This design was run with modified .lib files in place of the original ASAP7 PDK's. Gate delays, capacitances and power were changed (see the excerpt below), so these are not the results of the original ASAP7. The PDK's .lef, .gds and wire RC files are unchanged.

`src/rtl/ds18b20_pkg.sv`:
```
// Shared op codes, DS18B20 command bytes and scheduler state encoding.
package ds18b20_pkg;

  typedef enum logic [1:0] {
    OP_RESET = 2'b00,
    OP_WRITE = 2'b01,
    OP_READ  = 2'b10
  } op_code_t;

  localparam logic [7:0] CMD_SKIP_ROM = 8'hCC;
  localparam logic [7:0] CMD_CONVERT  = 8'h44;
  localparam logic [7:0] CMD_READ_SP  = 8'hBE;

  typedef enum logic [3:0] {
    ST_IDLE, ST_RST1, ST_SKIP1, ST_CONV, ST_WAIT_CONV,
    ST_RST2, ST_SKIP2, ST_RDCMD, ST_RD_LO, ST_RD_HI, ST_DONE
  } state_t;

  typedef struct packed {
    logic     issue;
    op_code_t code;
    logic [7:0] wdata;
  } op_t;

  // Engine op launched on entry to a state; issue=0 for non-op states.
  function automatic op_t op_for(state_t s);
    op_t o;
    o = '{issue: 1'b1, code: OP_WRITE, wdata: 8'h00};
    case (s)
      ST_RST1, ST_RST2:   o.code  = OP_RESET;
      ST_SKIP1, ST_SKIP2: o.wdata = CMD_SKIP_ROM;
      ST_CONV:            o.wdata = CMD_CONVERT;
      ST_RDCMD:           o.wdata = CMD_READ_SP;
      ST_RD_LO, ST_RD_HI: o.code  = OP_READ;
      default:            o.issue = 1'b0;
    endcase
    return o;
  endfunction

  function automatic state_t next_state(state_t s);
    case (s)
      ST_IDLE:      return ST_RST1;
      ST_RST1:      return ST_SKIP1;
      ST_SKIP1:     return ST_CONV;
      ST_CONV:      return ST_WAIT_CONV;
      ST_WAIT_CONV: return ST_RST2;
      ST_RST2:      return ST_SKIP2;
      ST_SKIP2:     return ST_RDCMD;
      ST_RDCMD:     return ST_RD_LO;
      ST_RD_LO:     return ST_RD_HI;
      ST_RD_HI:     return ST_DONE;
      default:      return ST_IDLE;
    endcase
  endfunction

endpackage

```
`src/rtl/ds18b20_sched_if.sv`:
```
// Request/ack/done handshake between the scheduler and the 1-Wire byte engine.
interface ds18b20_sched_if;
  import ds18b20_pkg::*;

  logic       op_req;
  op_code_t   op_code;
  logic [7:0] op_wdata;
  logic       op_ack;
  logic       op_done;
  logic [7:0] op_rdata;
  logic       op_presence;

  modport master (
    output op_req, op_code, op_wdata,
    input  op_ack, op_done, op_rdata, op_presence
  );

  modport slave (
    input  op_req, op_code, op_wdata,
    output op_ack, op_done, op_rdata, op_presence
  );
endinterface

```
`src/rtl/ow_tick_gen.sv`:
```
// Free-running 1 us and 1 ms single-cycle tick pulses derived from CLK_HZ.
module ow_tick_gen #(
  parameter int CLK_HZ = 50_000_000
) (
  input  logic clk,
  input  logic rst,
  output logic us_tick,
  output logic ms_tick
);
  localparam int US_DIV = (CLK_HZ / 1_000_000 > 0) ? CLK_HZ / 1_000_000 : 1;
  localparam int MS_DIV = (CLK_HZ / 1_000 > 0) ? CLK_HZ / 1_000 : 1;
  localparam int UW = (US_DIV > 1) ? $clog2(US_DIV) : 1;
  localparam int MW = (MS_DIV > 1) ? $clog2(MS_DIV) : 1;
  localparam logic [UW-1:0] US_LAST = UW'(US_DIV - 1);
  localparam logic [MW-1:0] MS_LAST = MW'(MS_DIV - 1);

  logic [UW-1:0] us_cnt;
  logic [MW-1:0] ms_cnt;

  always_ff @(posedge clk) begin
    if (rst) begin
      us_cnt  <= '0;
      ms_cnt  <= '0;
      us_tick <= 1'b0;
      ms_tick <= 1'b0;
    end else begin
      us_tick <= (us_cnt == US_LAST);
      ms_tick <= (ms_cnt == MS_LAST);
      us_cnt  <= (us_cnt == US_LAST) ? '0 : us_cnt + 1'b1;
      ms_cnt  <= (ms_cnt == MS_LAST) ? '0 : ms_cnt + 1'b1;
    end
  end
endmodule

```
`src/rtl/ds18b20_sched.sv`:
```
// DS18B20 measurement scheduler: sequences byte-engine ops for one conversion
// and scratchpad temperature readout, triggered manually or periodically.
module ds18b20_sched
  import ds18b20_pkg::*;
#(
  parameter int CLK_HZ     = 50_000_000,
  parameter int CONV_MS    = 750,
  parameter int PERIOD_MS  = 1000,
  parameter int TIMEOUT_US = 2000
) (
  input  logic             clk,
  input  logic             rst,
  input  logic             start_req,
  input  logic             auto_en,
  ds18b20_sched_if.master  op,
  output logic [15:0]      temp_raw,
  output logic             temp_valid,
  output logic             busy,
  output logic             err_no_dev
);
  localparam int TW = $clog2(TIMEOUT_US + 1);
  localparam int CW = $clog2(CONV_MS + 1);
  localparam int PW = $clog2(PERIOD_MS + 1);
  localparam logic [TW-1:0] TO_LAST   = TW'(TIMEOUT_US - 1);
  localparam logic [CW-1:0] CONV_LAST = CW'(CONV_MS - 1);
  localparam logic [PW-1:0] PER_LAST  = PW'(PERIOD_MS - 1);

  logic          us_tick, ms_tick;
  state_t        state, adv;
  op_t           nxt_op;
  logic          acked, pending, step, abort, per_hit, is_reset_st;
  logic [TW-1:0] to_cnt;
  logic [CW-1:0] wc_cnt;
  logic [PW-1:0] per_cnt;
  logic [7:0]    lo_q, hi_q;

  ow_tick_gen #(.CLK_HZ(CLK_HZ)) u_tick (
    .clk     (clk),
    .rst     (rst),
    .us_tick (us_tick),
    .ms_tick (ms_tick)
  );

  assign busy    = (state != ST_IDLE);
  assign adv     = next_state(state);
  assign nxt_op  = op_for(adv);
  assign per_hit = auto_en && ms_tick && (per_cnt == PER_LAST);
  assign is_reset_st = (state == ST_RST1) || (state == ST_RST2);

  always_ff @(posedge clk) begin
    if (rst || !auto_en) per_cnt <= '0;
    else if (ms_tick)    per_cnt <= per_hit ? '0 : per_cnt + 1'b1;
  end

  // acked is only ever set in op states, so it gates done/timeout handling.
  always_comb begin
    step  = 1'b0;
    abort = 1'b0;
    case (state)
      ST_IDLE:      step = pending;
      ST_WAIT_CONV: step = ms_tick && (wc_cnt == CONV_LAST);
      ST_DONE:      step = 1'b1;
      default: begin
        if (acked && op.op_done) begin
          if (is_reset_st && !op.op_presence) abort = 1'b1;
          else                                step  = 1'b1;
        end else if (acked && us_tick && to_cnt == TO_LAST) begin
          abort = 1'b1;
        end
      end
    endcase
  end

  always_ff @(posedge clk) begin
    if (rst) begin
      state       <= ST_IDLE;
      op.op_req   <= 1'b0;
      op.op_code  <= OP_RESET;
      op.op_wdata <= 8'h00;
      temp_raw    <= 16'h0000;
      temp_valid  <= 1'b0;
      err_no_dev  <= 1'b0;
      pending     <= 1'b0;
      acked       <= 1'b0;
      to_cnt      <= '0;
      wc_cnt      <= '0;
      lo_q        <= 8'h00;
      hi_q        <= 8'h00;
    end else begin
      temp_valid <= 1'b0;
      if (op.op_req && op.op_ack) begin
        op.op_req <= 1'b0;
        acked     <= 1'b1;
        to_cnt    <= '0;
      end else if (acked && us_tick) begin
        to_cnt <= to_cnt + 1'b1;
      end
      if (state == ST_WAIT_CONV && ms_tick) wc_cnt <= wc_cnt + 1'b1;
      if (state == ST_RD_LO && step) lo_q <= op.op_rdata;
      if (state == ST_RD_HI && step) hi_q <= op.op_rdata;
      if (state == ST_DONE) begin
        temp_raw   <= {hi_q, lo_q};
        temp_valid <= 1'b1;
        err_no_dev <= 1'b0;
      end
      if (abort) begin
        err_no_dev <= 1'b1;
        acked      <= 1'b0;
        state      <= ST_IDLE;
      end else if (step) begin
        state  <= adv;
        acked  <= 1'b0;
        wc_cnt <= '0;
        if (state == ST_IDLE) pending <= 1'b0;
        if (nxt_op.issue) begin
          op.op_req   <= 1'b1;
          op.op_code  <= nxt_op.code;
          op.op_wdata <= nxt_op.wdata;
        end
      end
      // A new request in the same cycle IDLE consumes pending must not be lost.
      if (start_req || per_hit) pending <= 1'b1;
    end
  end
endmodule

```
`src/flat_wrapper.sv`:
```
// flat-port wrapper written by rule: the top's interface ports become plain ports
module ds18b20_sched_flat import ds18b20_pkg::*;
#(
  parameter int CLK_HZ     = 50_000_000,
  parameter int CONV_MS    = 750,
  parameter int PERIOD_MS  = 1000,
  parameter int TIMEOUT_US = 2000
)
  (clk, rst, start_req, auto_en, temp_raw, temp_valid, busy, err_no_dev, op_op_req, op_op_code, op_op_wdata, op_op_ack, op_op_done, op_op_rdata, op_op_presence);
  ds18b20_sched_if op_i ();
  input  logic clk;
  input  logic rst;
  input  logic start_req;
  input  logic auto_en;
  output logic [15:0] temp_raw;
  output logic temp_valid;
  output logic busy;
  output logic err_no_dev;
  output wire logic [$bits(op_i.op_req)-1:0] op_op_req;
  output wire logic [$bits(op_i.op_code)-1:0] op_op_code;
  output wire logic [$bits(op_i.op_wdata)-1:0] op_op_wdata;
  input wire logic [$bits(op_i.op_ack)-1:0] op_op_ack;
  input wire logic [$bits(op_i.op_done)-1:0] op_op_done;
  input wire logic [$bits(op_i.op_rdata)-1:0] op_op_rdata;
  input wire logic [$bits(op_i.op_presence)-1:0] op_op_presence;
  assign op_op_req = op_i.op_req;
  assign op_op_code = op_i.op_code;
  assign op_op_wdata = op_i.op_wdata;
  assign op_i.op_ack = op_op_ack;
  assign op_i.op_done = op_op_done;
  assign op_i.op_rdata = op_op_rdata;
  assign op_i.op_presence = op_op_presence;
  ds18b20_sched #(.CLK_HZ(CLK_HZ), .CONV_MS(CONV_MS), .PERIOD_MS(PERIOD_MS), .TIMEOUT_US(TIMEOUT_US)) u_core (.clk(clk), .rst(rst), .start_req(start_req), .auto_en(auto_en), .op(op_i), .temp_raw(temp_raw), .temp_valid(temp_valid), .busy(busy), .err_no_dev(err_no_dev));
endmodule
```
`config.mk`:
```
export PLATFORM = asap7
export DESIGN_NAME = ds18b20_sched_flat
export DESIGN_NICKNAME = d
export VERILOG_FILES = /design/src/rtl/ds18b20_pkg.sv /design/src/rtl/ds18b20_sched_if.sv /design/src/rtl/ow_tick_gen.sv /design/src/rtl/ds18b20_sched.sv /design/src/flat_wrapper.sv
export SDC_FILE = /design/constraint.sdc
export NUM_CORES = 1
export LEC_CHECK = 0
export ABC_CLOCK_PERIOD_IN_PS = 490
export BUFFER_PORTS_ARGS = -buffer_cell BUFx2_ASAP7_75t_R
export CAP_MARGIN = 20
export CORE_UTILIZATION = 59
export CORNER = TC
export CTS_BUF_LIST = BUFx16f_ASAP7_75t_R
export DETAILED_ROUTE_END_ITERATION = 7
export PLACE_DENSITY = 0.81
export SLEW_MARGIN = 5
export SYNTH_ARGS = -nofsm -noshare
export SYNTH_HDL_FRONTEND = slang
export SYNTH_SLANG_ARGS = --single-unit
export TC_NLDM_LIB_FILES = /design/modified/asap7sc7p5t_AO_RVT_TT_nldm_211120.lib /design/modified/asap7sc7p5t_INVBUF_RVT_TT_nldm_220122.lib /design/modified/asap7sc7p5t_OA_RVT_TT_nldm_211120.lib /design/modified/asap7sc7p5t_SIMPLE_RVT_TT_nldm_211120.lib /design/modified/asap7sc7p5t_SEQ_RVT_TT_nldm_220123.lib
```
`constraint.sdc`:
```
# times in ps, capacitances in fF
create_clock -name clk -period 490 [get_ports clk]
set_input_delay 24.5 -clock clk [delete_from_list [all_inputs] [get_ports clk]]
set_output_delay 24.5 -clock clk [all_outputs]
set_load 1 [all_outputs]
```
`asap7_excerpts/config.mk`:
```
# Excerpt of asap7/config.mk
# The design's config.mk overrides what is set with ?=.
export DONT_USE_CELLS          = *x1p*_ASAP7* *xp*_ASAP7*
export DONT_USE_CELLS          += SDF* ICG*
export IO_PLACER_H             ?= M4
export IO_PLACER_V             ?= M5
export PLACE_DENSITY ?= 0.60
export MIN_ROUTING_LAYER       ?= M2
export MIN_CLK_ROUTING_LAYER   ?= M4
export MAX_ROUTING_LAYER       ?= M7
```
`asap7_excerpts/tech.lef`:
```
# Excerpt of asap7/lef/asap7_tech_1x_201209.lef
LAYER M1
  TYPE ROUTING ;
  DIRECTION VERTICAL ;
  PITCH 0.036 ;
  WIDTH 0.018 ;
END M1
LAYER M2
  TYPE ROUTING ;
  DIRECTION HORIZONTAL ;
  WIDTH 0.018 ;
  PITCH 0.045 0.036 ;
END M2
LAYER M3
  TYPE ROUTING ;
  DIRECTION VERTICAL ;
  PITCH 0.036 ;
  WIDTH 0.018 ;
END M3
LAYER M4
  TYPE ROUTING ;
  DIRECTION HORIZONTAL ;
  PITCH 0.048 ;
  WIDTH 0.024 ;
END M4
LAYER M5
  TYPE ROUTING ;
  DIRECTION VERTICAL ;
  PITCH 0.048 ;
  WIDTH 0.024 ;
END M5
LAYER M6
  TYPE ROUTING ;
  DIRECTION HORIZONTAL ;
  PITCH 0.064 ;
  WIDTH 0.032 ;
END M6
LAYER M7
  TYPE ROUTING ;
  DIRECTION VERTICAL ;
  PITCH 0.064 ;
  WIDTH 0.032 ;
  TYPE ROUTING ;
  DIRECTION VERTICAL ;
END M7
# Excerpt of asap7/lef/asap7sc7p5t_28_R_1x_220121a.lef
SITE asap7sc7p5t
  CLASS CORE ;
  SIZE 0.054 BY 0.270 ;
END asap7sc7p5t
```
`asap7_excerpts/setRC.tcl`:
```
# Excerpt of asap7/setRC.tcl
# kohm/um and fF/um, for estimates until the routed wires are extracted.
set_layer_rc -layer M2 -resistance 4.62311E-02 -capacitance 1.84542E-01
set_layer_rc -layer M3 -resistance 3.63251E-02 -capacitance 1.53955E-01
set_layer_rc -layer M4 -resistance 2.03083E-02 -capacitance 1.89434E-01
set_layer_rc -layer M5 -resistance 1.93005E-02 -capacitance 1.71593E-01
set_layer_rc -layer M6 -resistance 1.18619E-02 -capacitance 1.76146E-01
set_layer_rc -layer M7 -resistance 1.25311E-02 -capacitance 1.47030E-01
set_wire_rc -signal -resistance 3.23151E-02 -capacitance 1.73323E-01
set_wire_rc -clock -resistance 5.13971E-02 -capacitance 1.44549E-01
```
`asap7_excerpts/modified/cells.lib`:
```
/* modified .lib: these are not the original PDK's values */
/* An excerpt, not the whole library; the values are the modified ones that the flow read. Cells:
   for some kinds of gate, the type with the most instances after synthesis of run 1. It also covers
   part of the worst setup path after synthesis of run 1. Delay tables are given for some arcs of
   that path, cut to the rows and columns near its slews and loads. Where several tables fit an
   arc's edges, the slowest sets its delay; tables that set no delay on this path are left out. The
   other tables are samples, cut to their first index points. Units and nominal conditions, the same
   in each file, are given once. Everything else is left out. */
/* /design/modified/asap7sc7p5t_AO_RVT_TT_nldm_211120.lib (modified) */
library (asap7sc7p5t_AO_RVT_TT_nldm_211120) {
  delay_model : table_lookup;
  capacitive_load_unit (1,ff);
  leakage_power_unit : "1pW";
  time_unit : "1ps";
  voltage_unit : "1V";
  input_threshold_pct_fall : 50;
  input_threshold_pct_rise : 50;
  nom_voltage : 0.7;
  output_threshold_pct_fall : 50;
  output_threshold_pct_rise : 50;
  slew_lower_threshold_pct_fall : 10;
  slew_lower_threshold_pct_rise : 10;
  slew_upper_threshold_pct_fall : 90;
  slew_upper_threshold_pct_rise : 90;
  lu_table_template (delay_template_7x7_x1) {
    variable_1 : input_net_transition;
    variable_2 : total_output_net_capacitance;
  }
  cell (AOI21x1_ASAP7_75t_R) {
    area : 0.11664;
    leakage_power () {
      value : 179.012;
    }
    pin (Y) {
      direction : output;
      function : "(!A1 * !B) + (!A2 * !B)";
      timing () {
        related_pin : "A1";
        timing_sense : negative_unate;
        timing_type : combinational;
        cell_rise (delay_template_7x7_x1) {
          index_1 ("5, 10");
          index_2 ("0.36, 0.72");
          values ( \
            "9.37535, 11.1287", \
            "10.8064, 12.5431" \
          );
        }
      }
    }
    pin (A1) {
      direction : input;
      capacitance : 1.26827;
      rise_capacitance : 1.25267;
      fall_capacitance : 1.26827;
    }
    pin (A2) {
      direction : input;
      capacitance : 1.09815;
      rise_capacitance : 1.09815;
      fall_capacitance : 1.09721;
    }
    pin (B) {
      direction : input;
      capacitance : 1.29318;
      rise_capacitance : 1.29318;
      fall_capacitance : 1.29094;
    }
  }
}
/* /design/modified/asap7sc7p5t_INVBUF_RVT_TT_nldm_220122.lib (modified) */
library (asap7sc7p5t_INVBUF_RVT_TT_nldm_211120) {
  lu_table_template (delay_template_7x7_x1) {
    variable_1 : input_net_transition;
    variable_2 : total_output_net_capacitance;
  }
  cell (BUFx2_ASAP7_75t_R) {
    area : 0.0729;
    leakage_power () {
      value : 155.526;
    }
    pin (Y) {
      direction : output;
      function : "A";
      timing () {
        related_pin : "A";
        timing_sense : positive_unate;
        timing_type : combinational;
        cell_fall (delay_template_7x7_x1) {
          index_1 ("5, 10, 20, 40");
          index_2 ("2.88, 5.76, 11.52, 23.04");
          values ( \
            "16.5686, 20.621, 28.0732, 42.5761", \
            "17.883, 21.9358, 29.3884, 43.918", \
            "20.6507, 24.6519, 32.1831, 46.7054", \
            "25.7346, 29.8034, 37.286, 51.7438" \
          );
        }
      }
    }
    pin (A) {
      direction : input;
      capacitance : 0.582364;
      rise_capacitance : 0.582364;
      fall_capacitance : 0.582311;
    }
  }
  cell (INVx1_ASAP7_75t_R) {
    area : 0.04374;
    leakage_power () {
      value : 87.9931;
    }
    pin (Y) {
      direction : output;
      function : "!A";
      timing () {
        related_pin : "A";
        timing_sense : negative_unate;
        timing_type : combinational;
        cell_rise (delay_template_7x7_x1) {
          index_1 ("5, 10");
          index_2 ("0.72, 1.44");
          values ( \
            "7.04529, 10.0381", \
            "8.87335, 11.8482" \
          );
        }
      }
    }
    pin (A) {
      direction : input;
      capacitance : 0.619928;
      rise_capacitance : 0.619928;
      fall_capacitance : 0.619647;
    }
  }
}
/* /design/modified/asap7sc7p5t_OA_RVT_TT_nldm_211120.lib (modified) */
library (asap7sc7p5t_OA_RVT_TT_nldm_211120) {
  lu_table_template (delay_template_7x7_x1) {
    variable_1 : input_net_transition;
    variable_2 : total_output_net_capacitance;
  }
  cell (OA211x2_ASAP7_75t_R) {
    area : 0.11664;
    leakage_power () {
      value : 177.46;
    }
    pin (Y) {
      direction : output;
      function : "(A1 * B * C) + (A2 * B * C)";
      timing () {
        related_pin : "B";
        timing_sense : positive_unate;
        timing_type : combinational;
        when : "(A1 * !A2 * C)";
        cell_rise (delay_template_7x7_x1) {
          index_1 ("10, 20");
          index_2 ("1.44, 2.88");
          values ( \
            "31.8203, 36.5008", \
            "34.5231, 39.2013" \
          );
        }
      }
    }
    pin (A1) {
      direction : input;
      capacitance : 0.53202;
      rise_capacitance : 0.526604;
      fall_capacitance : 0.53202;
    }
    pin (A2) {
      direction : input;
      capacitance : 0.56343;
      rise_capacitance : 0.56315;
      fall_capacitance : 0.56343;
    }
    pin (B) {
      direction : input;
      capacitance : 0.429255;
      rise_capacitance : 0.429255;
      fall_capacitance : 0.422428;
    }
    pin (C) {
      direction : input;
      capacitance : 0.440855;
      rise_capacitance : 0.440855;
      fall_capacitance : 0.431483;
    }
  }
}
/* /design/modified/asap7sc7p5t_SIMPLE_RVT_TT_nldm_211120.lib (modified) */
library (asap7sc7p5t_SIMPLE_RVT_TT_nldm_211120) {
  lu_table_template (delay_template_7x7_x1) {
    variable_1 : input_net_transition;
    variable_2 : total_output_net_capacitance;
  }
  power_lut_template (power_template_7x7_x1) {
    variable_1 : input_transition_time;
    variable_2 : total_output_net_capacitance;
  }
  cell (AND2x2_ASAP7_75t_R) {
    area : 0.08748;
    pin (Y) {
      direction : output;
      function : "(A * B)";
      timing () {
        related_pin : "B";
        timing_sense : positive_unate;
        timing_type : combinational;
        cell_fall (delay_template_7x7_x1) {
          index_1 ("20, 40");
          index_2 ("2.88, 5.76, 11.52");
          values ( \
            "35.9777, 42.9333, 55.5918", \
            "44.581, 51.5151, 64.2744" \
          );
        }
      }
    }
    pin (A) {
      direction : input;
      capacitance : 0.463993;
      rise_capacitance : 0.463993;
      fall_capacitance : 0.451299;
    }
    pin (B) {
      direction : input;
      capacitance : 0.505269;
      rise_capacitance : 0.504984;
      fall_capacitance : 0.505269;
    }
  }
  cell (AND3x1_ASAP7_75t_R) {
    area : 0.08748;
    leakage_power () {
      value : 99.7524;
    }
    pin (Y) {
      direction : output;
      function : "(A * B * C)";
      internal_power () {
        related_pin : "C";
        rise_power (power_template_7x7_x1) {
          index_1 ("5, 10");
          index_2 ("0.72, 1.44, 2.88");
          values ( \
            "0.0788428, 0.0822821, 0.0859786", \
            "0.0762502, 0.0795318, 0.0832505" \
          );
        }
      }
    }
    pin (A) {
      direction : input;
      capacitance : 0.566165;
      rise_capacitance : 0.565538;
      fall_capacitance : 0.566165;
    }
    pin (B) {
      direction : input;
      capacitance : 0.530894;
      rise_capacitance : 0.530894;
      fall_capacitance : 0.519457;
    }
    pin (C) {
      direction : input;
      capacitance : 0.530198;
      rise_capacitance : 0.530198;
      fall_capacitance : 0.517706;
    }
  }
  cell (NAND2x1_ASAP7_75t_R) {
    area : 0.08748;
    leakage_power () {
      value : 175.172;
    }
    pin (Y) {
      direction : output;
      function : "(!A) + (!B)";
      timing () {
        related_pin : "B";
        timing_sense : negative_unate;
        timing_type : combinational;
        cell_rise (delay_template_7x7_x1) {
          index_1 ("20, 40");
          index_2 ("0.72, 1.44, 2.88");
          values ( \
            "12.9091, 16.2765, 21.972", \
            "17.2426, 21.8369, 28.9896" \
          );
        }
      }
      internal_power () {
        related_pin : "B";
        rise_power (power_template_7x7_x1) {
          index_1 ("5, 10, 20");
          index_2 ("0.72, 1.44, 2.88");
          values ( \
            "0.133788, 0.13911, 0.14342", \
            "0.128524, 0.132694, 0.137517", \
            "0.123317, 0.12649, 0.131296" \
          );
        }
      }
    }
    pin (A) {
      direction : input;
      capacitance : 1.01989;
      rise_capacitance : 1.01989;
      fall_capacitance : 0.98259;
    }
    pin (B) {
      direction : input;
      capacitance : 1.02004;
      rise_capacitance : 1.01851;
      fall_capacitance : 1.02004;
    }
  }
  cell (NOR2x1_ASAP7_75t_R) {
    area : 0.08748;
    leakage_power () {
      value : 81.2422;
    }
    pin (Y) {
      direction : output;
      function : "(!A * !B)";
      timing () {
        related_pin : "A";
        timing_sense : negative_unate;
        timing_type : combinational;
        cell_rise (delay_template_7x7_x1) {
          index_1 ("5, 10");
          index_2 ("0.72, 1.44, 2.88");
          values ( \
            "8.26157, 10.759, 15.6791", \
            "9.60001, 12.1172, 17.0628" \
          );
        }
      }
    }
    pin (A) {
      direction : input;
      capacitance : 1.2517;
      rise_capacitance : 1.20468;
      fall_capacitance : 1.2517;
    }
    pin (B) {
      direction : input;
      capacitance : 1.27147;
      rise_capacitance : 1.27147;
      fall_capacitance : 1.26839;
    }
  }
  cell (OR2x2_ASAP7_75t_R) {
    area : 0.08748;
    pin (Y) {
      direction : output;
      function : "(A) + (B)";
      timing () {
        related_pin : "B";
        timing_sense : positive_unate;
        timing_type : combinational;
        cell_fall (delay_template_7x7_x1) {
          index_1 ("20, 40, 80");
          index_2 ("1.44, 2.88");
          values ( \
            "22.677, 25.5193", \
            "27.6109, 30.4958", \
            "34.5737, 37.5874" \
          );
        }
      }
    }
    pin (A) {
      direction : input;
      capacitance : 0.577657;
      rise_capacitance : 0.564822;
      fall_capacitance : 0.577657;
    }
    pin (B) {
      direction : input;
      capacitance : 0.593671;
      rise_capacitance : 0.593671;
      fall_capacitance : 0.592297;
    }
  }
  cell (OR3x1_ASAP7_75t_R) {
    area : 0.08748;
    leakage_power () {
      value : 120.52;
    }
    pin (Y) {
      direction : output;
      function : "(A) + (B) + (C)";
    }
    pin (A) {
      direction : input;
      capacitance : 0.67432;
      rise_capacitance : 0.67432;
      fall_capacitance : 0.67193;
    }
    pin (B) {
      direction : input;
      capacitance : 0.630491;
      rise_capacitance : 0.617587;
      fall_capacitance : 0.630491;
    }
    pin (C) {
      direction : input;
      capacitance : 0.630817;
      rise_capacitance : 0.616709;
      fall_capacitance : 0.630817;
    }
  }
  cell (TIELOx1_ASAP7_75t_R) {
    area : 0.04374;
    leakage_power () {
      value : 1.9536;
    }
    pin (L) {
      direction : output;
      function : "0";
    }
  }
  cell (XOR2x2_ASAP7_75t_R) {
    area : 0.16038;
    leakage_power () {
      value : 447.482;
    }
    pin (Y) {
      direction : output;
      function : "(A * !B) + (!A * B)";
      timing () {
        related_pin : "A";
        timing_sense : positive_unate;
        timing_type : combinational;
        when : "!B";
        cell_rise (delay_template_7x7_x1) {
          index_1 ("5, 10");
          index_2 ("1.44, 2.88");
          values ( \
            "18.1419, 21.2187", \
            "19.0919, 22.1666" \
          );
        }
      }
    }
    pin (A) {
      direction : input;
      capacitance : 0.930045;
      rise_capacitance : 0.847538;
      fall_capacitance : 0.930045;
    }
    pin (B) {
      direction : input;
      capacitance : 0.981751;
      rise_capacitance : 0.981751;
      fall_capacitance : 0.97398;
    }
  }
}
/* /design/modified/asap7sc7p5t_SEQ_RVT_TT_nldm_220123.lib (modified) */
library (asap7sc7p5t_SEQ_RVT_TT_nldm_220123) {
  lu_table_template (delay_template_7x7) {
    variable_1 : input_net_transition;
    variable_2 : total_output_net_capacitance;
  }
  power_lut_template (passive_power_template_7x1) {
    variable_1 : input_transition_time;
  }
  cell (DFFHQNx1_ASAP7_75t_R) {
    area : 0.2916;
    leakage_power () {
      value : 261.9;
    }
    pin (QN) {
      direction : output;
      function : "IQN";
      timing () {
        related_pin : "CLK";
        timing_sense : non_unate;
        timing_type : rising_edge;
        cell_fall (delay_template_7x7) {
          index_1 ("5, 10");
          index_2 ("2.88, 5.76, 11.52");
          values ( \
            "70.1444, 84.9317, 109.483", \
            "72.2129, 87.0007, 111.546" \
          );
        }
      }
    }
    pin (CLK) {
      direction : input;
      capacitance : 0.617157;
      rise_capacitance : 0.616807;
      fall_capacitance : 0.617157;
      internal_power () {
        when : "(!D * !QN)";
        fall_power (passive_power_template_7x1) {
          index_1 ("5, 10, 20");
          values ( \
            "0.401686, 0.399284, 0.395154" \
          );
        }
      }
    }
    pin (D) {
      direction : input;
      capacitance : 0.726469;
      rise_capacitance : 0.726469;
      fall_capacitance : 0.722418;
    }
    ff (IQN,IQNN) {
      clocked_on : "CLK";
      next_state : "!D";
    }
  }
}
```
The following results are with the modified .lib, not the original.
* The excerpt's cells in the synthesized netlist of run 1
** Cells by type
- DFFHQNx1 :: number 106, total area 30.910 sq um
- NAND2x1 :: number 71, total area 6.211 sq um
- INVx1 :: number 48, total area 2.100 sq um
- AND3x1 :: number 46, total area 4.024 sq um
- OA211x2 :: number 34, total area 3.966 sq um
- OR3x1 :: number 26, total area 2.274 sq um
- BUFx2 :: number 24, total area 1.750 sq um
- AND2x2 :: number 20, total area 1.750 sq um
- OR2x2 :: number 17, total area 1.487 sq um
- XOR2x2 :: number 11, total area 1.764 sq um
- NOR2x1 :: number 11, total area 0.962 sq um
- AOI21x1 :: number 6, total area 0.700 sq um
- TIELOx1 :: number 1, total area 0.044 sq um
- types not in the excerpt (18) :: number 60, total area 7.100 sq um
- all cells :: number 481, total area 65.041 sq um

* Cell delays on the worst setup path before layout of run 1
OpenSTA, ideal clock, no wires.
** Launch
- Path kind :: register to register
- Clock arrival at the launching flip-flop :: 0.0 ps
** Arc by arc
- DFFHQNx1 :: arc CLK to QN, edge in and out rise to fall, input transition 0.0 ps, output load 4.20 fF, cell delay 74.9 ps, arrival at the output 74.9 ps
- OR2x2 :: arc B to Y, edge in and out fall to fall, input transition 51.5 ps, output load 2.32 fF, cell delay 31.4 ps, arrival at the output 106.2 ps
- OR3x1 :: arc C to Y, edge in and out fall to fall, input transition 12.7 ps, output load 2.16 fF, cell delay 30.1 ps, arrival at the output 136.3 ps
- OR5x1 :: arc E to Y, edge in and out fall to fall, input transition 18.3 ps, output load 3.28 fF, cell delay 51.1 ps, arrival at the output 187.4 ps
- AND2x2 :: arc B to Y, edge in and out fall to fall, input transition 28.3 ps, output load 3.49 fF, cell delay 41.0 ps, arrival at the output 228.4 ps
- OR5x1 :: arc E to Y, edge in and out fall to fall, input transition 22.0 ps, output load 0.58 fF, cell delay 39.7 ps, arrival at the output 268.2 ps
- BUFx2 :: arc A to Y, edge in and out fall to fall, input transition 12.8 ps, output load 6.70 fF, cell delay 23.9 ps, arrival at the output 292.1 ps
- BUFx2 :: arc A to Y, edge in and out fall to fall, input transition 20.6 ps, output load 6.55 fF, cell delay 25.8 ps, arrival at the output 317.9 ps
- NAND2x1 :: arc B to Y, edge in and out fall to rise, input transition 20.3 ps, output load 0.43 fF, cell delay 11.6 ps, arrival at the output 329.5 ps
- OA211x2 :: arc B to Y, edge in and out rise to rise, input transition 16.8 ps, output load 0.73 fF, cell delay 31.3 ps, arrival at the output 360.8 ps
** At the end point
- Arrival time :: 360.8 ps
- Data required time :: 465.7 ps
- Setup slack :: 104.8 ps

The following results are with the modified .lib, not the original.
==> results of run 1 <==
## cells by family after synthesis
group / after synthesis
compound gates: 69
xor+xnor: 11
buf+inv: 73
flops: 106
other cells: 1
simple gates: 221
## worst paths after layout
kind / from / end / slack [ps] / cells after the start
worst max-delay path: u_core.state[1] / u_core.adv[1] / 63 / 7
worst min-delay path: auto_en / u_core.per_cnt[0] / 4 / 2
worst max register to register: u_core.state[1] / u_core.adv[1] / 63 / 7
worst min register to register: u_core.op.op_wdata[6] / u_core.op.op_wdata[6] / 74 / 2
## per-layer routing
| metal | global-route usage | vias up | share of wire |
|---|---|---|---|
| M2 | 0.1686 | 2168 | 0.40 |
| M3 | 0.1642 | 153 | 0.50 |
| M1 | - | 1686 | - |
| M5 | 0.02707 | 0 | 0.033 |
| M7 | 0 | - | 0 |
| M6 | 0 | 0 | 0 |
| M4 | 0.03482 | 42 | 0.069 |
## power by group
part           total, mW  leakage (nW)  internal [mW]  switching, mW
logic             0.0965          53.1         0.0338         0.0626
registers          0.219          26.5          0.200         0.0188
clock network      0.218          7.34         0.0962          0.122
## area by class of cell
class / instances / share of cell area
Multi-Input combinational cell: 301 / 0.4118
Sequential cell: 106 / 0.4221
Timing Repair Buffer: 46 / 0.04640
Tap cell: 76 / 0.03027
Inverter: 48 / 0.02867
Clock buffer: 11 / 0.04819
Clock inverter: 5 / 0.01195
Tie cell: 1 / 0.0005974
## per-stage QoR
step / cell area (µm²) / total power, mW / util / worst slack (ps)
final: 73.22 / 0.5338 / 0.6848 / 63.17
after global routing: 73.22 / 0.5506 / 0.6848 / 51.89
after CTS: 73.22 / 0.5370 / 0.6848 / 66.89
after detailed placement: 68.82 / 0.3197 / 0.6436 / 69.88
after global placement: 68.82 / 0.3180 / 0.6436 / 79.98
after floorplan: 65.04 / 0.3054 / - / 104.8
## worst reg2reg max path, stage by stage, from the launching register on
cell and delay [ps]:
DFFHQNx1 93, NAND3x1 28, OR3x1 35, OR5x1 53, NAND3x1 55, AOI221x1 68
AND2x2 53, AO32x1 37
## flip-flops by register name, summed over array words and instances (netlist names)
| signal | count |
|---|---|
| u_core.hi_q | 8 |
| u_core.err_no_dev | 1 |
| u_core.per_cnt | 10 |
| u_core.acked | 1 |
| u_core.wc_cnt | 10 |
| u_core.temp_valid | 1 |
| u_core.op.op_req | 1 |
| u_core.to_cnt | 11 |
| u_core.temp_raw | 16 |
| u_core.state | 4 |
| u_core.lo_q | 8 |
| u_core.u_tick.us_tick | 1 |
| u_core.u_tick.ms_tick | 1 |
| u_core.pending | 1 |
| u_core.op.op_code | 2 |
| u_core.u_tick.ms_cnt | 16 |
| u_core.adv | 4 |
| u_core.op.op_wdata | 4 |
| u_core.u_tick.us_cnt | 6 |
## cell usage in the layout, fill, tap and decap left out, drive strengths merged
cell type	n
OR2	17
AOI211	2
BUF	57
AOI21	6
AND5	1
CKINVDC	2
AO211	1
AND3	47
AO21	3
OR5	7
OAI21	11
DFFHQN	106
OA22	1
OR3	26
AND4	7
AOI221	1
XOR2	11
INV	51
NAND3	3
NOR2	11
NAND2	72
OR4	10
AO32	2
AND2	20
AOI22	1
OA211	34
OA33	1
OA21	6
TIELO	1
==> flow_summary.json, run 1 <==
{
  "finalHoldViolCount": 0,
  "syn_nets": 496,
  "synth_top_area_share": 0.4752,
  "yosys.area_share.adder": 0,
  "synthXorXnorAreaFrac": 0.02712,
  "wl_per_cell_um": 1.643,
  "core_area_um2": 106.9,
  "regArea_um2": 30.91,
  "postCtsSetupRepairBufs": 0,
  "dr.pass1.iters": 4,
  "status": "finished clean",
  "root_buffer": "BUFx16f",
  "finalCritPeriodShare": 0.8711,
  "crit_path_top_delay_cell": "DFFHQNx1",
  "syn_inst": 481,
  "endpoint_kind": "flop",
  "cp_cell_sequence": "NAND3x1 -> OR3x1 -> OR5x1 -> NAND3x1 -> AOI221x1 -> AND2x2 -> AO32x1",
  "start_util": 0.6083,
  "synth_seq_area_share": 0.4752,
  "place_congestion": 0.5862,
  "worst-setup-path-type": "reg -> reg",
  "fin_crit_ps": 426.8,
  "ys_top_cells_by_area": "DFFHQNx1, NAND2x1, AND3x1",
  "die-area_um2": 156.2,
  "die_h_um": 12.50,
  "cp-start-kind": "flop",
  "syn2layout_area_growth_pct": 12.58,
  "p_leak_nw": 86.98,
  "portBuffers": 43,
  "max_cap_violations": 0,
  "cts_tree": "built",
  "ys.flop_type": "DFFHQNx1",
  "cts_hold_buf": 0,
  "synth_seq_cells": 106,
  "fin_skew_ps": 4.539,
  "grt_pass1_wl_mm": 1.637,
  "yosys_warnings": 1,
  "vdd_ir_drop_max_v": 0.005013,
  "dp_hpwl_um": 688.5,
  "hold_class": "in -> reg",
  "routed_wl_um": 976,
  "critPathMaxFanout": 9,
  "fp-row-count": 38,
  "clk_path_buf_depth": 2,
  "synth-async-reset-ratio": 0,
  "power.density_mw_per_mm2": 7290,
  "fillers": 524,
  "ctsHtreeMaxLevel": 3,
  "vias": 4049,
  "setup_viol_count_final": 0,
  "syn_area_um2": 65.04,
  "cpLargestDelayFamily": "simple AND/OR/NAND/NOR gates",
  "fin_cells": 594,
  "cp_num_buf_inv": 0,
  "drv_slew": 0,
  "globalRouteOverflowTotal": 0,
  "cpMostUsedCell": "NAND3x1",
  "synth-compound-area-share": 0.1273,
  "viasPerCell": 6.816,
  "arrival_ps": 460,
  "placed_cells": 578,
  "worstMarginPinSlew_ps": 115.8,
  "route.m3.wl_um": 487,
  "boundaryPins": 45,
  "cts_buffers": 9,
  "final_layout_size_suffix_gt1_frac": 0.2992,
  "final_nets": 528,
  "drt-initial-drc-count": 74,
  "rsz0062_at_grt": "false",
  "critPathMaxStageDelay_ps": 93,
  "cts.clk_slew.worst_paths_ps": 11,
  "synth-simple-area-share": 0.3091,
  "grt_pass1_vias": 3929,
  "multi_input_area_um2": 30.15,
  "synth_most_common_cell": "DFFHQNx1",
  "cts.repair.resized": 0,
  "cts.sinks": 106,
  "cp.required_ps": 523,
  "synthTopCellsByCount": "DFFHQNx1, NAND2x1, INVx1, AND3x1, OA211x2",
  "hold_ws_ps": 4.147,
  "grt_max_degree": 45,
  "n_antenna_cell": 0,
  "clkLatencyLatePin_ps": 40,
  "synth.avg_cell_area_um2": 0.1352,
  "maxSlewHeadroom": 0.6381,
  "remaining_drc_errors": 0,
  "synthDistinctLibCells": 31,
  "synth_comb_area_leader": "simple AND/OR/NAND/NOR gates",
  "chipWidth_um": 12.50,
  "tns_ps": 0,
  "drtAntennaViolNets": 0,
  "yosysTopAreaCell": "DFFHQNx1",
  "fmax_mhz": 2343,
  "grt_use_total": 0.08069,
  "wl_m2_um": 388,
  "wl_m4_um": 67
}
Note: power is estimated with default switching activity, not from simulation.
==> run 2: changes to the inputs <==
--- a/config.mk
+++ b/config.mk
@@ -13,6 +13,7 @@
 export CTS_BUF_LIST = BUFx16f_ASAP7_75t_R
 export DETAILED_ROUTE_END_ITERATION = 7
 export PLACE_DENSITY = 0.81
+export RECOVER_POWER = 100
 export SLEW_MARGIN = 5
 export SYNTH_ARGS = -nofsm -noshare
 export SYNTH_HDL_FRONTEND = slang
The following results are with the modified .lib, not the original.
==> run 2 against run 1 <==
Cell area barely moved; clock power barely moved; routed wire length fell by 0.10%; first-iteration DRC count fell by 2.7%; clock-buffer cell count did not move; clock skew fell by 0.29 ps; hold slack barely moved; via count rose by 0.30%; critical path type unchanged.
==> flow_summary.json, run 2 (synthesized netlist as in run 1, its figures left out) <==
{
  "status": "finished clean",
  "maxSlewHeadroom": 0.6286,
  "cts_buffers": 9,
  "dpl-instance-area_um2": 68.82,
  "final_nets": 528,
  "cpLargestDelayFamily": "simple AND/OR/NAND/NOR gates",
  "fp-row-count": 38,
  "endpoint_kind": "flop",
  "drt-initial-drc-count": 72,
  "finalCritPeriodShare": 0.8700,
  "fin_crit_ps": 426.3,
  "boundaryPins": 45,
  "m4_usage": 0.03482,
  "arrival_ps": 459,
  "globalRouteOverflowTotal": 0,
  "root_buffer": "BUFx16f",
  "placed_cells": 578,
  "core_area_um2": 106.9,
  "start_util": 0.6083,
  "syn2layout_area_growth_pct": 12.49,
  "finish.utilization": 0.6842,
  "grt_use_total": 0.08069,
  "chipWidth_um": 12.50,
  "reg_top3": "u_core.temp_raw: 16 flops, u_core.u_tick.ms_cnt: 16 flops, u_core.to_cnt: 11 flops",
  "critPathMaxFanout": 9,
  "routed_wl_um": 975,
  "cts_hold_buf": 0,
  "cts_tree": "built",
  "die_h_um": 12.50,
  "power.density_mw_per_mm2": 7290,
  "remaining_drc_errors": 0,
  "place_congestion": 0.5862,
  "setup_viol_count_final": 0,
  "cts.repair.resized": 0,
  "grt_use_m2": 0.1686,
  "p_leak_nw": 86.79,
  "cp_cell_sequence": "NAND3x1 -> OR3x1 -> OR5x1 -> NAND3x1 -> AOI221x1 -> AND2x2 -> AO32x1",
  "fillers": 526,
  "hold_class": "in -> reg",
  "cp.required_ps": 523,
  "final_layout_size_suffix_gt1_frac": 0.2973,
  "p_total_mw": 0.5333,
  "fmax_mhz": 2346,
  "grt_max_degree": 45,
  "dp_slack_ps": 69.88,
  "crit_path_top_delay_cell": "DFFHQNx1",
  "hold_ws_ps": 4.116,
  "dp_hpwl_um": 688.5,
  "vdd_ir_drop_max_v": 0.005020,
  "grt_pass1_wl_mm": 1.637,
  "drtAntennaViolNets": 0,
  "clkLatencyLatePin_ps": 40,
  "cts.clk_slew.worst_paths_ps": 11,
  "cp-start-kind": "flop",
  "critPathMaxStageDelay_ps": 93,
  "mostFrequentLayoutCells": "DFFHQNx1, NAND2x1, INVx1, AND3x1, BUFx2",
  "worst-setup-path-type": "reg -> reg",
  "finalHoldViolCount": 0,
  "n_antenna_cell": 0,
  "wl_per_cell_um": 1.641,
  "rsz0062_at_grt": "false",
  "vias": 4061,
  "max_cap_violations": 0,
  "cpMostUsedCell": "NAND3x1",
  "cts.sinks": 106,
  "finalWorstSetupSlack_ps": 63.69,
  "cp_num_buf_inv": 0,
  "fin_cells": 594,
  "tns_ps": 0,
  "final_cell_area_um2": 73.16,
  "final_common_cell": "DFFHQNx1",
  "dr.pass1.iters": 4,
  "die-area_um2": 156.2,
  "portBuffers": 43,
  "grt-busiest-layer": "M2",
  "worstMarginPinSlew_ps": 118.9,
  "viasPerCell": 6.837,
  "grt_pass1_vias": 3929,
  "clk_path_buf_depth": 2,
  "ctsHtreeMaxLevel": 3,
  "use_m3": 0.1642,
  "fin_skew_ps": 4.250,
  "postCtsSetupRepairBufs": 0,
  "drv_slew": 0
}
-- run 2: cell types whose count changed in the layout (fill, tap and decap cells not counted) --
cell / before / now
BUFx3: 3 / 0
BUFx2: 43 / 46
AND3x2: 1 / 0
AND3x1: 46 / 47
-- run 2: metal layers --
layer  vias up  wire [µm]
M2        2173        384
M5           0         32
M6           0          0
M1        1686          -
M7           -          0
M3         160        487
M4          42         71
-- run 2: final timing paths --
kind | startpoint | to | slack [ps] | cells after the start
worst min-delay path | auto_en | u_core.per_cnt[0] | 4 | 2
worst max-delay path | u_core.state[1] | u_core.adv[1] | 64 | 7
worst min register to register | u_core.op.op_code[0] | u_core.op.op_code[0] | 74 | 1
worst max register to register | u_core.state[1] | u_core.adv[1] | 64 | 7
-- run 2: layout make-up --
type,count,area [µm²],share of cell area
Clock buffer,11,3.528,0.04823
Clock inverter,5,0.8748,0.01196
Inverter,48,2.100,0.02870
Multi-Input combinational cell,301,30.14,0.4119
Sequential cell,106,30.91,0.4225
Tap cell,76,2.216,0.03029
Tie cell,1,0.04374,0.0005978
Timing Repair Buffer,46,3.353,0.04584
-- run 2: power breakdown --
part	total, mW	internal, mW	switching, mW
clock	0.218	0.0962	0.122
combinational	0.0959	0.0332	0.0626
sequential	0.219	0.200	0.0188
total	0.533	0.330	0.203
